[src/rtl/fetch_pkg.sv]
// Shared types and constants for the instruction fetch stage.
package fetch_pkg;

    localparam int unsigned INSTR_W     = 32;
    localparam logic [5:0]  HALT_OPCODE = 6'h3F;

    typedef enum logic [1:0] {
        FETCH,
        WAIT,
        HOLD,
        HALTED
    } fetch_state_t;

    function automatic logic is_halt(input logic [INSTR_W-1:0] instr);
        return instr[31:26] == HALT_OPCODE;
    endfunction

endpackage

[src/rtl/fetch_skid_buf.sv]
// One-entry skid buffer holding a fetched word and its pc+4 while decode stalls.
module fetch_skid_buf
    import fetch_pkg::*;
(
    input  logic               clk,
    input  logic               rst,
    input  logic               load,
    input  logic               drain,
    input  logic               flush,
    input  logic [INSTR_W-1:0] load_instr,
    input  logic [31:0]        load_pc4,
    output logic               valid,
    output logic [INSTR_W-1:0] instr,
    output logic [31:0]        pc4
);

    always_ff @(posedge clk or negedge rst) begin
        if (!rst) begin
            valid <= 1'b0;
            instr <= '0;
            pc4   <= '0;
        end else if (flush) begin
            valid <= 1'b0;
        end else if (load) begin
            valid <= 1'b1;
            instr <= load_instr;
            pc4   <= load_pc4;
        end else if (drain) begin
            valid <= 1'b0;
        end
    end

endmodule

[src/rtl/fetch_unit.sv]
// MIPS instruction fetch stage: PC, single-outstanding imem requests, IF/ID register.
// Optional feature: define FETCH_HALT_EN to stop fetching on the HALT opcode.
module fetch_unit
    import fetch_pkg::*;
#(
    parameter logic [31:0] RESET_PC = 32'h0000_0000
) (
    input  logic               clk,
    input  logic               rst,
    output logic               imem_req,
    output logic [31:0]        imem_addr,
    input  logic               imem_ready,
    input  logic               imem_rvalid,
    input  logic [INSTR_W-1:0] imem_rdata,
    input  logic               stall,
    input  logic               redirect,
    input  logic [31:0]        redirect_pc,
    output logic               if_id_valid,
    output logic [INSTR_W-1:0] if_id_instr,
    output logic [31:0]        if_id_pc4,
    output logic               halted
);

    fetch_state_t       state, state_n;
    logic [31:0]        pc, pc_n;
    logic               kill, kill_n;
    logic               load_ifid, clr_ifid;
    logic [INSTR_W-1:0] ld_instr;
    logic [31:0]        ld_pc4;
    logic               buf_load, buf_drain, buf_flush;
    logic               buf_valid;
    logic [INSTR_W-1:0] buf_instr;
    logic [31:0]        buf_pc4;

    assign imem_req  = (state == FETCH);
    assign imem_addr = pc;

    always_ff @(posedge clk or negedge rst) begin
        if (!rst) begin
            state <= FETCH;
            pc    <= RESET_PC;
            kill  <= 1'b0;
        end else begin
            state <= state_n;
            pc    <= pc_n;
            kill  <= kill_n;
        end
    end

    // pc is advanced on acceptance, so while in WAIT it already equals the word's pc+4.
    always_comb begin
        state_n   = state;
        pc_n      = pc;
        kill_n    = kill;
        load_ifid = 1'b0;
        clr_ifid  = 1'b0;
        ld_instr  = imem_rdata;
        ld_pc4    = pc;
        buf_load  = 1'b0;
        buf_drain = 1'b0;
        buf_flush = 1'b0;
        if (redirect) begin
            pc_n      = {redirect_pc[31:2], 2'b00};
            clr_ifid  = 1'b1;
            buf_flush = 1'b1;
            state_n   = FETCH;
            kill_n    = 1'b0;
            if ((state == WAIT && !imem_rvalid) || (state == FETCH && imem_ready)) begin
                kill_n  = 1'b1;
                state_n = WAIT;
            end
        end else begin
            case (state)
                FETCH: begin
                    if (imem_ready) begin
                        pc_n    = pc + 32'd4;
                        state_n = WAIT;
                    end
                end
                WAIT: begin
                    if (imem_rvalid) begin
                        if (kill) begin
                            kill_n  = 1'b0;
                            state_n = FETCH;
                        end else if (!if_id_valid || !stall) begin
                            load_ifid = 1'b1;
                            state_n   = FETCH;
                        end else begin
                            buf_load = 1'b1;
                            state_n  = HOLD;
                        end
                    end
                end
                HOLD: begin
                    if (!stall && buf_valid) begin
                        load_ifid = 1'b1;
                        ld_instr  = buf_instr;
                        ld_pc4    = buf_pc4;
                        buf_drain = 1'b1;
                        state_n   = FETCH;
                    end
                end
                HALTED: ;
                default: state_n = FETCH;
            endcase
`ifdef FETCH_HALT_EN
            if (load_ifid && is_halt(ld_instr)) begin
                state_n = HALTED;
            end
`endif
        end
    end

    always_ff @(posedge clk or negedge rst) begin
        if (!rst) begin
            if_id_valid <= 1'b0;
            if_id_instr <= '0;
            if_id_pc4   <= '0;
        end else if (clr_ifid) begin
            if_id_valid <= 1'b0;
        end else if (load_ifid) begin
            if_id_valid <= 1'b1;
            if_id_instr <= ld_instr;
            if_id_pc4   <= ld_pc4;
        end else if (!stall) begin
            if_id_valid <= 1'b0;
        end
    end

`ifdef FETCH_HALT_EN
    always_ff @(posedge clk or negedge rst) begin
        if (!rst) begin
            halted <= 1'b0;
        end else begin
            halted <= (state_n == HALTED);
        end
    end
`else
    assign halted = 1'b0;
`endif

    fetch_skid_buf u_skid (
        .clk        (clk),
        .rst        (rst),
        .load       (buf_load),
        .drain      (buf_drain),
        .flush      (buf_flush),
        .load_instr (imem_rdata),
        .load_pc4   (pc),
        .valid      (buf_valid),
        .instr      (buf_instr),
        .pc4        (buf_pc4)
    );

endmodule

[config.mk]
export PLATFORM = ihp-sg13g2
export DESIGN_NAME = fetch_unit
export DESIGN_NICKNAME = d
export VERILOG_FILES = /design/src/rtl/fetch_pkg.sv /design/src/rtl/fetch_skid_buf.sv /design/src/rtl/fetch_unit.sv
export SDC_FILE = /design/constraint.sdc
export NUM_CORES = 1
export LEC_CHECK = 0
export ABC_AREA = 1
export BUFFER_PORTS_ARGS = -buffer_cell sg13g2_buf_4
export CAP_MARGIN = 20
export CORE_MARGIN = 22
export CORE_UTILIZATION = 60
export CTS_BUF_LIST = sg13g2_buf_2 sg13g2_buf_4 sg13g2_buf_8
export DETAILED_ROUTE_END_ITERATION = 6
export PLACE_DENSITY = 0.94
export REMOVE_ABC_BUFFERS = 1
export SYNTH_ARGS = -nofsm -noshare
export SYNTH_HDL_FRONTEND = slang
export SYNTH_HIERARCHICAL = 1
export SYNTH_SLANG_ARGS = --single-unit
[constraint.sdc]
create_clock -name clk -period 5.18 [get_ports clk]
set_clock_uncertainty 0.1 [all_clocks]
set_input_delay 0.518 -clock clk [delete_from_list [all_inputs] [get_ports clk]]
set_output_delay 0.518 -clock clk [all_outputs]
set_load 0.02 [all_outputs]
# Word level (Yosys, flattened, before mapping)
# Cells that the tools add are included.
# classes
mux	41
eq_ne	6
bitwise	1
add_sub_neg	1
n_reduce_logical	20
# op_table
op	count
$mux W32	9
$add A32 B3 Y32 const B	1
$mux W1	24
$mux W2	6
$reduce_and A2 Y1	4
$reduce_bool A2 Y1	4
$ne A3 B1 Y1 const B	2
$ne A3 B3 Y1 const B	2
$pmux W2 S3	1
$reduce_and A4 Y1	1
$reduce_bool A4 Y1	1
$logic_and A1 B1 Y1	3
$logic_not A1 Y1	3
$reduce_bool A3 Y1	1
$eq A2 B1 Y1 const B	1
$eq A2 B2 Y1 const B	1
$logic_not A2 Y1	1
$logic_or A1 B1 Y1	2
$pmux W1 S2	1
$not A1 Y1	1
# totals
out_inout_bits	99
word_cells	78
ff_bits	165
inputBits	70

# Logic depth before layout (Yosys ltp)
# Gate-level depths: netlist of the first run.
# logic_depth
word_depth	9
depth_mapped	15
mapped_depth_nobuf	15

# Modules after synthesis
# Netlist of the first run, hierarchy kept.
# by_module_without_submodules
mod	instances	area_each_um2	seq_area_each_um2	cells_per_inst
fetch_unit	1	8632.7	4800.9	546
fetch_skid_buf	1	5044.0	3184.3	283

# Worst setup path after synthesis of the first run
# OpenSTA, ideal clock, no wires.
# synth_path
path_kind	register to register
startpoint	register pc[2], in the netlist imem_addr[2]
endpoint	register pc[29], in the netlist imem_addr[29]
arrival_time_ns	2.238
required_time_ns	4.953
path_stages_with_launch	15
path_buffers	0
path_slack_ns	2.715
synth_period_minus_slack_ns	2.465
setup_ns	0.127
path_cell_list	dfrbpq_1 nand2_2 nor3_2 nand4_1 nor3_2 nand4_1 nor3_2 nand4_1 nor3_2 nand4_1 nor3_2 nand2_2 nor2_2 nor2_1 o21ai_1
# synth_via
elab_chain_cells	4
# synth_rtl
item	line	text
start: declaration	fetch_unit.sv:25	logic [31:0] pc, pc_n;
start signal: assignment	fetch_unit.sv:45	pc <= pc_n;
$add A32 B3 Y32	fetch_unit.sv:76	pc_n = pc + 32'd4;
$mux W32	fetch_unit.sv:75	if (imem_ready) begin
$mux W32	fetch_unit.sv:73	case (state)
$mux W32	fetch_unit.sv:62	if (redirect) begin
# Every way passes these cells. The select of a mux whose other input is x is not followed.
# A chain may end at the register's enable or synchronous reset.

# Worst setup path after layout of the first run
# layout_path
startpoint	register pc[2], in the netlist imem_addr[2]
endpoint	register pc[31], in the netlist imem_addr[31]
# Same word-level chain as after synthesis.

==> flow_summary_export.csv, run 1 <==
group,metric,value,unit
outcome,status,"finished with violations",
outcome,violations,"fanout limit",
timing,final_hold_viol_count,0,
floorplanning,core_area,22200,µm²
synth,synthXorXnorAreaFrac,1.49,%
drt,wl_metal2,15700,µm
synth,synth_area_per_cell,16.5,µm²
worst_setup_path,cp-start-kind,"flip-flop",
drt,dr.pass1.iters,5,
global_routing,gr-total-overflow,0,
pwr,leakage,445,nW
drt,vias_per_cell,6.19,
synth,synth_mux_area_share,0,%
clock_tree,cts_sinks,163,
drt,wl_per_cell,28.2,µm
clock_tree,cts_made_buffers,49,
worst_setup_path,crit_type,"reg2reg",
timing,fin_crit_sh,58.2,%
final_layout,n_antenna_cell,0,
drt,antenna_left,0,
clock_tree,htreeDepth,5,
timing,fin_ws,2.17,ns
floorplanning,rows,39,
final_layout,fillers,869,
clock_tree,tritoncts,"built",
drt,route.vias.total,6739,
final_layout,multi_input_area,4830,µm²
synth,ys_seq_elements,163,
timing,worstMarginPinSlew,0.383,ns
floorplanning,die_y,195,µm
job,maxCapViolCount,0,
timing,fmax,0.332,GHz
drt,drc,0,
clock_tree,root_buffer,"buf_8",
clock_tree,ctsResizeCount,0,
timing,tns,0,ns
worst_setup_path,endpoint_kind,"flip-flop",
global_routing,grt_util_all_layers,10.6,%
pwr,powerDensity,245,nW/µm²
pwr,power,4.25,mW
place,dpl.hpwl,22800,µm
timing,relSlewSlack,84.7,%
timing,drv_fanout,1,
timing,setup_violations,0,
clock_tree,clk_latency,0.30,ns
place,gp_congestion,0.573,
synth,synth_comb_area_leader,"simple AND/OR/NAND/NOR gates",
hold_path,min_path_type,"reg2reg",
synth,synth_top_cell_by_area,"dfrbpq_1",
synth,synth_top_area_share,58.4,%
synth,synth.top_cells.by_area,"dfrbpq_1 (58%), nand2_1 (11%), o21ai_1 (8.1%), nand3_1 (5.3%), a22oi_1 (4.3%)",
worst_setup_path,arrival,3.10,ns
drt,dr_wl_metal4,1270,µm
place,io_buffer_count,163,
place,pre_cts_slack,2.19,ns
global_routing,grt_pass1_wl,47400,µm
final_layout,nNetsFinal,1158,
global_routing,antenna_found_initial,0,
floorplanning,start_util,61.6,%
floorplanning,die_w,195,µm
synth,netlist_instances,829,
final_layout,syn_to_final_growth,27.1,%
drt,drt_iter0_markers,379,
floorplanning,dieArea,38000,µm²
timing,fin_crit,3.01,ns
global_routing,grt_start_max_net_pins,17,
synth,yosysSeqAreaShare,58.4,%
timing,hold_slack,0.188,ns
synth,synth-simple-area-share,21.0,%
synth,yosysUniqueCellTypes,28,
synth,yosysWarningCount,4,
clock_tree,cts_setup_buffers,0,
floorplanning,tapCellCount,0,
clock_tree,clkSlewWorstSetupHoldPaths,0.03,ns
timing,drv_slew,0,
drt,drt-total-wl,30700,µm
worst_setup_path,cp.required,5.26,ns
synth,synth-compound-area-share,12.7,%
pwr,worst_ir_drop_vdd,2320,µV
synth,synth_area,13700,µm²
floorplanning,num_io_pins,169,
final_layout,ff_latch_area,7990,µm²
drt,wl_metal3,13700,µm
worst_setup_path,critical_path.max_fanout,7,
timing,rsz0062_at_grt,"no",
final_layout,layout-drive-gt1-share,20.5,%
clock_tree,cts_max_path_buffers,3,
global_routing,grt_pass1_vias,6872,
clock_tree,hold_buffers,0,
-- stage by stage --
| step | util [%] | instances | cell area, µm² |
|---|---|---|---|
| after floorplan | - | 776 | 13100 |
| after global placement | 73.0 | 1037 | 16200 |
| after detailed placement | 73.0 | 1037 | 16200 |
| after CTS | 78.2 | 1089 | 17400 |
| after global routing | 78.2 | 1089 | 17400 |
| final | 78.2 | 1089 | 17400 |
-- state kept, by name, indices dropped and copies added (netlist names) --
name	flops
if_id_instr	32
if_id_pc4	32
if_id_valid	1
imem_addr	30
kill	1
state	2
u_skid/instr	32
u_skid/pc4	32
u_skid/valid	1
-- per-layer routing --
metal | vias to the layer above | part of all wire (%) | GRT usage, %
Metal1 | 3433 | - | -
Metal5 | - | 0.0065 | 0
Metal2 | 3070 | 51 | 26.5
Metal3 | 234 | 45 | 16.9
Metal4 | 2 | 4.1 | 0.266
-- layout make-up --
type	instances	area share, %
Clock buffer	49	6.65
Clock inverter	3	0.0939
Inverter	51	1.64
Multi-Input combinational cell	557	27.8
Sequential cell	163	45.9
Tie cell	5	0.209
Timing Repair Buffer	261	17.7
-- layout by cell type, fill, tap and decap left out, types with 4 or more instances in the layout --
master and instances:
nand2_1 206, dfrbpq_1 163, buf_4 163, o21ai_1 122, buf_1 98, nand3_1 80, a22oi_1 54, inv_1 52
nor2_1 50, buf_8 49, xnor2_1 11, nor3_2 5, nand4_1 5, nand2b_1 5, tielo 5, a21oi_1 4
-- path summary, 6_finish.rpt --
check,startpoint,endpoint,slack (ns),cells after the start
setup reg to reg,imem_addr[2],imem_addr[31],2.17,14
max in group asynchronous,rst,u_skid/pc4[22],3.82,4
setup / recovery,imem_addr[2],imem_addr[31],2.17,14
min in group asynchronous,rst,imem_addr[2],0.54,2
hold reg to reg,u_skid/pc4[10],u_skid/pc4[10],0.19,2
hold / removal,u_skid/pc4[10],u_skid/pc4[10],0.19,2
-- report_power, final --
part	internal, mW	switching [mW]
Clock	0.693	0.369
Sequential	2.16	0.157
Combinational	0.399	0.470
Total	3.25	0.996
-- worst max-delay path, stage by stage (launching register included) --
cell,delay [ns]
dfrbpq_1,0.26
nand2_2,0.13
nor3_2,0.14
nand4_1,0.27
nor3_2,0.23
nand4_1,0.25
nor3_2,0.21
nand4_1,0.28
nor3_2,0.18
nand4_1,0.27
nor3_2,0.24
nand3_1,0.17
nand2_1,0.06
nand3_1,0.07
nand2_1,0.04
-- cell families (layout without fill, tap and decap cells) --
family | after synthesis | count (layout)
and+or+nand+nor | 362 | 362
AOI/OAI and AO/OA | 181 | 181
xor gates and xnor gates | 14 | 14
buffers and inverters | 108 | 364
other | 1 | 5
DFF | 163 | 163
-- cell usage after synthesis, drive strengths merged --
library cell    n
a21oi           4
a221oi          1
a22oi          54
and2            3
buf            57
dfrbpq        163
inv            51
nand2         209
nand2b          5
nand3          80
nand3b          1
nand4           5
nor2           51
nor2b           1
nor3            6
nor4            1
o21ai         122
tielo           1
xnor2          11
xor2            3
No activity file was read; power rests on OpenSTA's default activity.
==> run 2: changes to the inputs <==
- CORE_UTILIZATION: 60 -> 56
- PLACE_DENSITY: 0.94 -> 0.89
- clock period: 5.18 -> 2.81 ns (I/O delays scaled with it)
==> run 2 against run 1 <==
Compared with the run above: the run still ends with fanout limit unresolved; register-to-register slack worse by 2.0 ns; non-clock buffer count up 11; critical endpoint unchanged; sequential power up 84%; clock-buffer cell count unchanged; total power up 84%; maximum frequency up 16%; flip-flop and latch count unchanged; critical path depth up 3; design area up 0.50%; die area up 5.5%; hold slack worse by 0.13 ns.
==> flow_summary_export.csv, run 2 (synthesis results as in run 1) <==
group,metric,value,unit
outcome,status,"finished with violations",
outcome,violations,"fanout limit",
global_routing,grt_util_all_layers,10.2,%
floorplanning,die_y,200,µm
drt,drt-total-wl,30400,µm
clock_tree,hold_buffers,0,
floorplanning,start_util,56.6,%
timing,fmax,0.385,GHz
drt,antenna_left,0,
final_layout,layout_common_cells,"nand2_1 (206), dfrbpq_1 (163), buf_4 (163), o21ai_1 (122), buf_1 (105)",
worst_setup_path,arrival,2.69,ns
clock_tree,root_buffer,"buf_8",
clock_tree,clkSlewWorstSetupHoldPaths,0.03,ns
clock_tree,htreeDepth,5,
timing,drv_slew,0,
final_layout,stdcell_count,1100,
floorplanning,num_io_pins,169,
job,maxCapViolCount,0,
final_layout,final_common_cell,"nand2_1",
clock_tree,cts_sinks,163,
drt,drc,0,
global_routing,gr-total-overflow,0,
floorplanning,tapCellCount,0,
timing,setup_violations,0,
drt,drt_iter0_markers,486,
worst_setup_path,cp_top_family,"simple AND/OR/NAND/NOR gates",
clock_tree,clk_latency,0.31,ns
place,dpl.hpwl,23200,µm
worst_setup_path,crit_path_frequent_cell,"nor3_2",
floorplanning,core_area,24200,µm²
global_routing,grt_start_max_net_pins,17,
hold_path,min_path_type,"in2reg",
place,place_inst,1042,
final_layout,n_antenna_cell,0,
drt,dr.pass1.iters,5,
timing,relSlewSlack,86.8,%
final_layout,layout-drive-gt1-share,20.6,%
floorplanning,rows,41,
final_layout,fin_area,17500,µm²
worst_setup_path,slowest_stage,"dfrbpq_1",
timing,final_hold_viol_count,0,
worst_setup_path,critical_path.max_fanout,7,
final_layout,syn_to_final_growth,27.7,%
worst_setup_path,cp-start-kind,"flip-flop",
drt,wl_per_cell,27.6,µm
global_routing,grt_pass1_vias,6780,
timing,fin_crit,2.60,ns
place,io_buffer_count,163,
hold_path,min_from,"redirect_pc[2]",
floorplanning,die_w,200,µm
worst_setup_path,endpoint_kind,"flip-flop",
timing,fin_crit_sh,92.4,%
worst_setup_path,max_stage_delay,0.24,ns
place,gp_congestion,0.548,
drt,vias_per_cell,5.98,
worst_setup_path,crit_buf_inv,3,
global_routing,antenna_found_initial,0,
worst_setup_path,startpoint,"imem_addr[2]",
worst_setup_path,crit_type,"reg2reg",
timing,worstMarginPinSlew,0.331,ns
global_routing,grt_pass1_wl,46900,µm
pwr,power,7.82,mW
worst_setup_path,cp.required,2.90,ns
drt,route.vias.total,6576,
place,post_dp_cell_area,16200,µm²
worst_setup_path,worstPathCellList,"nand2_2 -> nor3_2 -> nand4_1 -> nor3_2 -> nand4_1 -> buf_2 -> nor3_2 -> nand4_1 -> buf_2 -> nor3_2 -> nand4_1 -> buf_2 -> nor3_2 -> nand3_1 -> nand2_1 -> nand3_1 -> nand2_1",
pwr,leakage,562,nW
clock_tree,cts_made_buffers,49,
final_layout,nNetsFinal,1169,
pwr,powerDensity,448,nW/µm²
pwr,worst_ir_drop_vdd,4420,µV
clock_tree,cts_max_path_buffers,3,
timing,drv_fanout,1,
worst_setup_path,timing.rr.start,"imem_addr[2]",
floorplanning,dieArea,40100,µm²
clock_tree,tritoncts,"built",
final_layout,fillers,1035,
[run 2: changes by cell type in the layout (fill, tap and decap cells not counted), sizes merged]
cell  previous run  this run
buf            310       321
[run 2: timing repair]
item | CTS | global route
pin swaps | 1 | 1
setup buffers | 1 | 5
gates resized for setup | 0 | 0
endpoints found under the setup margin | 5 | 7
[run 2: final timing paths]
kind	slack [ns]	depth (start not counted)	end
max in group asynchronous	1.60	5	imem_addr[4]
hold reg to reg	0.19	2	u_skid/instr[23]
hold / removal	0.05	3	imem_addr[2]
setup / recovery	0.21	17	imem_addr[31]
setup reg to reg	0.21	17	imem_addr[31]
min in group asynchronous	0.10	1	u_skid/pc4[21]
[run 2: metrics by stage]
stage          hold slack [ns]  setup TNS, ns  worst slack [ns]  utilization, %
6_report                0.0530              0             0.213            72.3
3_5_place_dp             0.180        -0.0865           -0.0424            67.2
5_1_grt                 0.0230        -0.0520           -0.0292            72.3
4_1_cts                 0.0343              0            0.0583            72.1
3_3_place_gp             0.176              0             0.147            67.2
2_1_floorplan            0.162         -60.47             -1.24               -
[run 2: area by class of cell]
type                            instances  area, µm²  share of cell area [%]
Clock inverter                          3       16.3                  0.0935
Tie cell                                5       36.3                   0.208
Sequential cell                       163       7990                    45.7
Inverter                               51        285                    1.63
Timing Repair Buffer                  272       3160                    18.1
Multi-Input combinational cell        557       4830                    27.6
Clock buffer                           49       1160                    6.62
[run 2: routing by layer]
metal / GRT usage, % / share of wire, % / vias up / routed length [µm]
Metal1: - / - / 3459 / -
Metal2: 25.2 / 51 / 2930 / 15400
Metal3: 16.5 / 46 / 187 / 13900
Metal4: 0.180 / 3.5 / 0 / 1070
Metal5: 0 / 0 / - / 0
[run 2: tightest hold or removal path, cell delays in order]
cell	delay (ns)
buf_4	0.06
inv_1	0.03
o21ai_1	0.05
[run 2: power by group]
| part | switching, mW | internal (mW) | total [mW] |
|---|---|---|---|
| clock | 0.687 | 1.28 | 1.97 |
| sequential | 0.282 | 3.99 | 4.27 |
| combinational | 0.851 | 0.737 | 1.59 |
==> run 3: changes to the inputs <==
- BUFFER_PORTS_ARGS: -buffer_cell sg13g2_buf_4 -> -buffer_cell sg13g2_buf_2
- CORE_UTILIZATION: 56 -> 25
- PLACE_DENSITY: 0.89 -> 0.49
==> run 3 against run 2 <==
Compared with the run above: the run still ends with fanout limit unresolved; sequential share of layout area increased by 2.2 points; non-clock buffer count increased by 11; clock-buffer cell count unchanged; register-to-register slack improved by 0.03 ns; critical endpoint is now imem_addr[28]; largest cell class unchanged; largest power group unchanged.
==> flow_summary_export.csv, run 3 (synthesis results as in run 1) <==
group,metric,value,unit
pwr,power.share.clock,26.3,%
clock_tree,root_buffer,"buf_8",
final_layout,fillers,3668,
final_layout,stdcell_count,1111,
job,maxCapViolCount,0,
timing,relSlewSlack,82.3,%
floorplanning,core_area,53900,µm²
clock_tree,tritoncts,"built",
timing,fin_crit,2.56,ns
drt,vias_per_cell,5.86,
global_routing,grt_pass1_wl,51500,µm
final_layout,final_util,30.9,%
final_layout,multi_input_area,4830,µm²
floorplanning,num_io_pins,169,
worst_setup_path,crit_path_frequent_cell,"nor3_2",
floorplanning,dieArea,77200,µm²
global_routing,gr-total-overflow,0,
global_routing,antenna_found_initial,0,
worst_setup_path,endpoint_kind,"flip-flop",
floorplanning,die_w,278,µm
drt,drt-total-wl,35000,µm
worst_setup_path,cp.required,2.89,ns
clock_tree,clk_latency,0.30,ns
timing,setup_violations,0,
timing,hold_slack,0.0553,ns
pwr,power,7.65,mW
drt,drc,0,
pwr,worst_ir_drop_vdd,5450,µV
place,dpl.hpwl,27200,µm
drt,route.vias.total,6509,
worst_setup_path,cp-start-kind,"flip-flop",
floorplanning,rows,61,
pwr,p_switching,1.86,mW
worst_setup_path,slowest_stage,"nor3_2",
clock_tree,clkSlewWorstSetupHoldPaths,0.03,ns
timing,fmax,0.390,GHz
place,gp_congestion,0.533,
worst_setup_path,crit_type,"reg2reg",
final_layout,n_antenna_cell,0,
drt,drt_iter0_markers,202,
pwr,pwr-share-comb,17.9,%
drt,antenna_left,0,
pwr,powerDensity,459,nW/µm²
timing,drv_fanout,1,
pwr,power.internal,5.78,mW
worst_setup_path,critical_path.max_fanout,6,
outcome,status,"finished with violations",
timing,drv_slew,0,
floorplanning,start_util,25.4,%
timing,rsz0062_at_grt,"no",
clock_tree,cts_max_path_buffers,3,
pwr,swShare,24.4,%
final_layout,layout_common_cells,"nand2_1 (206), buf_2 (165), dfrbpq_1 (161), o21ai_1 (122), buf_1 (117)",
pwr,seqPwrFrac,55.9,%
final_layout,ff_latch_area,7990,µm²
place,place_inst,1045,
drt,dr.pass1.iters,5,
final_layout,syn_to_final_growth,21.9,%
worst_setup_path,max_stage_delay,0.25,ns
hold_path,min_path_type,"in2reg",
clock_tree,htreeDepth,5,
global_routing,grt_start_max_net_pins,17,
place,io_buffer_count,163,
clock_tree,cts_sinks,163,
timing,fin_crit_sh,91.2,%
worst_setup_path,worstPathCellList,"inv_1 -> nor3_2 -> nand4_1 -> nor3_2 -> nand4_1 -> buf_2 -> nor3_2 -> nand4_1 -> buf_4 -> nor3_2 -> nand4_1 -> nor3_2 -> nand3_1 -> nand2b_1 -> nand2_1 -> nand2_1",
floorplanning,tapCellCount,0,
worst_setup_path,arrival,2.65,ns
final_layout,final_common_cell,"nand2_1",
global_routing,grt_pass1_vias,7006,
final_layout,layout-drive-gt1-share,20.6,%
place,pre_cts_slack,-0.0410,ns
drt,wl_per_cell,31.5,µm
final_layout,nNetsFinal,1180,
timing,final_hold_viol_count,0,
timing,fin_ws,0.246,ns
pwr,leakage,2390,nW
floorplanning,die_y,278,µm
global_routing,grt_util_all_layers,5.89,%
outcome,violations,"fanout limit",
timing,worstMarginPinSlew,0.443,ns
clock_tree,cts_made_buffers,49,
## run 3: cell count changes in the layout (fill, tap and decap cells not counted)
cell / previous run / this run
buf_1: 105 / 117
buf_2: 4 / 165
buf_4: 163 / 1
dfrbpq_1: 163 / 161
dfrbpq_2: 0 / 2
inv_1: 52 / 51
inv_2: 1 / 2
## run 3: final timing paths
path	cells past startpoint	slack, ns	from	end
setup reg to reg	16	0.25	imem_addr[5]	imem_addr[28]
hold / removal	3	0.06	redirect_pc[2]	imem_addr[2]
max in group asynchronous	4	1.68	rst	u_skid/pc4[13]
hold reg to reg	2	0.18	u_skid/valid	u_skid/valid
setup / recovery	16	0.25	imem_addr[5]	imem_addr[28]
min in group asynchronous	1	0.19	rst	u_skid/instr[5]
## run 3: area by class of cell
cell class | count | share of cell area [%]
multi-input combinational | 557 | 29.0
timing repair buffer | 283 | 14.2
clock buffer | 49 | 6.93
clock inverter | 3 | 0.0980
tie | 5 | 0.218
inverter | 51 | 1.72
sequential | 163 | 47.9
## run 3: repair_timing
action	CTS	global route
pin swaps	0	8
endpoints found under the setup margin	5	7
gates resized for setup	0	3
setup buffers	2	12
hold buffers	0	0
## run 3: metrics by stage
step	area, µm²	TNS [ns]
after global routing	16700	0
final	16700	0
after global placement	15400	0
after CTS	16600	0
after detailed placement	15400	-0.145
after floorplan	13100	-60.47
## run 3: power by group through the flow
stage               clock, mW  sequential, mW  combinational, mW
floorplan                   0            4.48              0.458
global placement            0            4.30               1.40
detailed placement          0            4.31               1.40
CTS                      2.05            4.28               1.40
global route             2.15            4.33               1.52
finish                   2.01            4.27               1.37
## run 3: critical path: cells and delay by family (launching register included)
family | cells | cell delay (ns)
and+or+nand+nor | 13 | 1.81
DFF | 1 | 0.22
buffers and inverters | 3 | 0.31
## run 3: metal layers
metal	vias to the layer above	GRT usage, %	wire, µm
Metal4	0	0	230
Metal1	3472	-	-
Metal5	-	0	0
Metal3	53	10.5	17300
Metal2	2984	13.3	17500
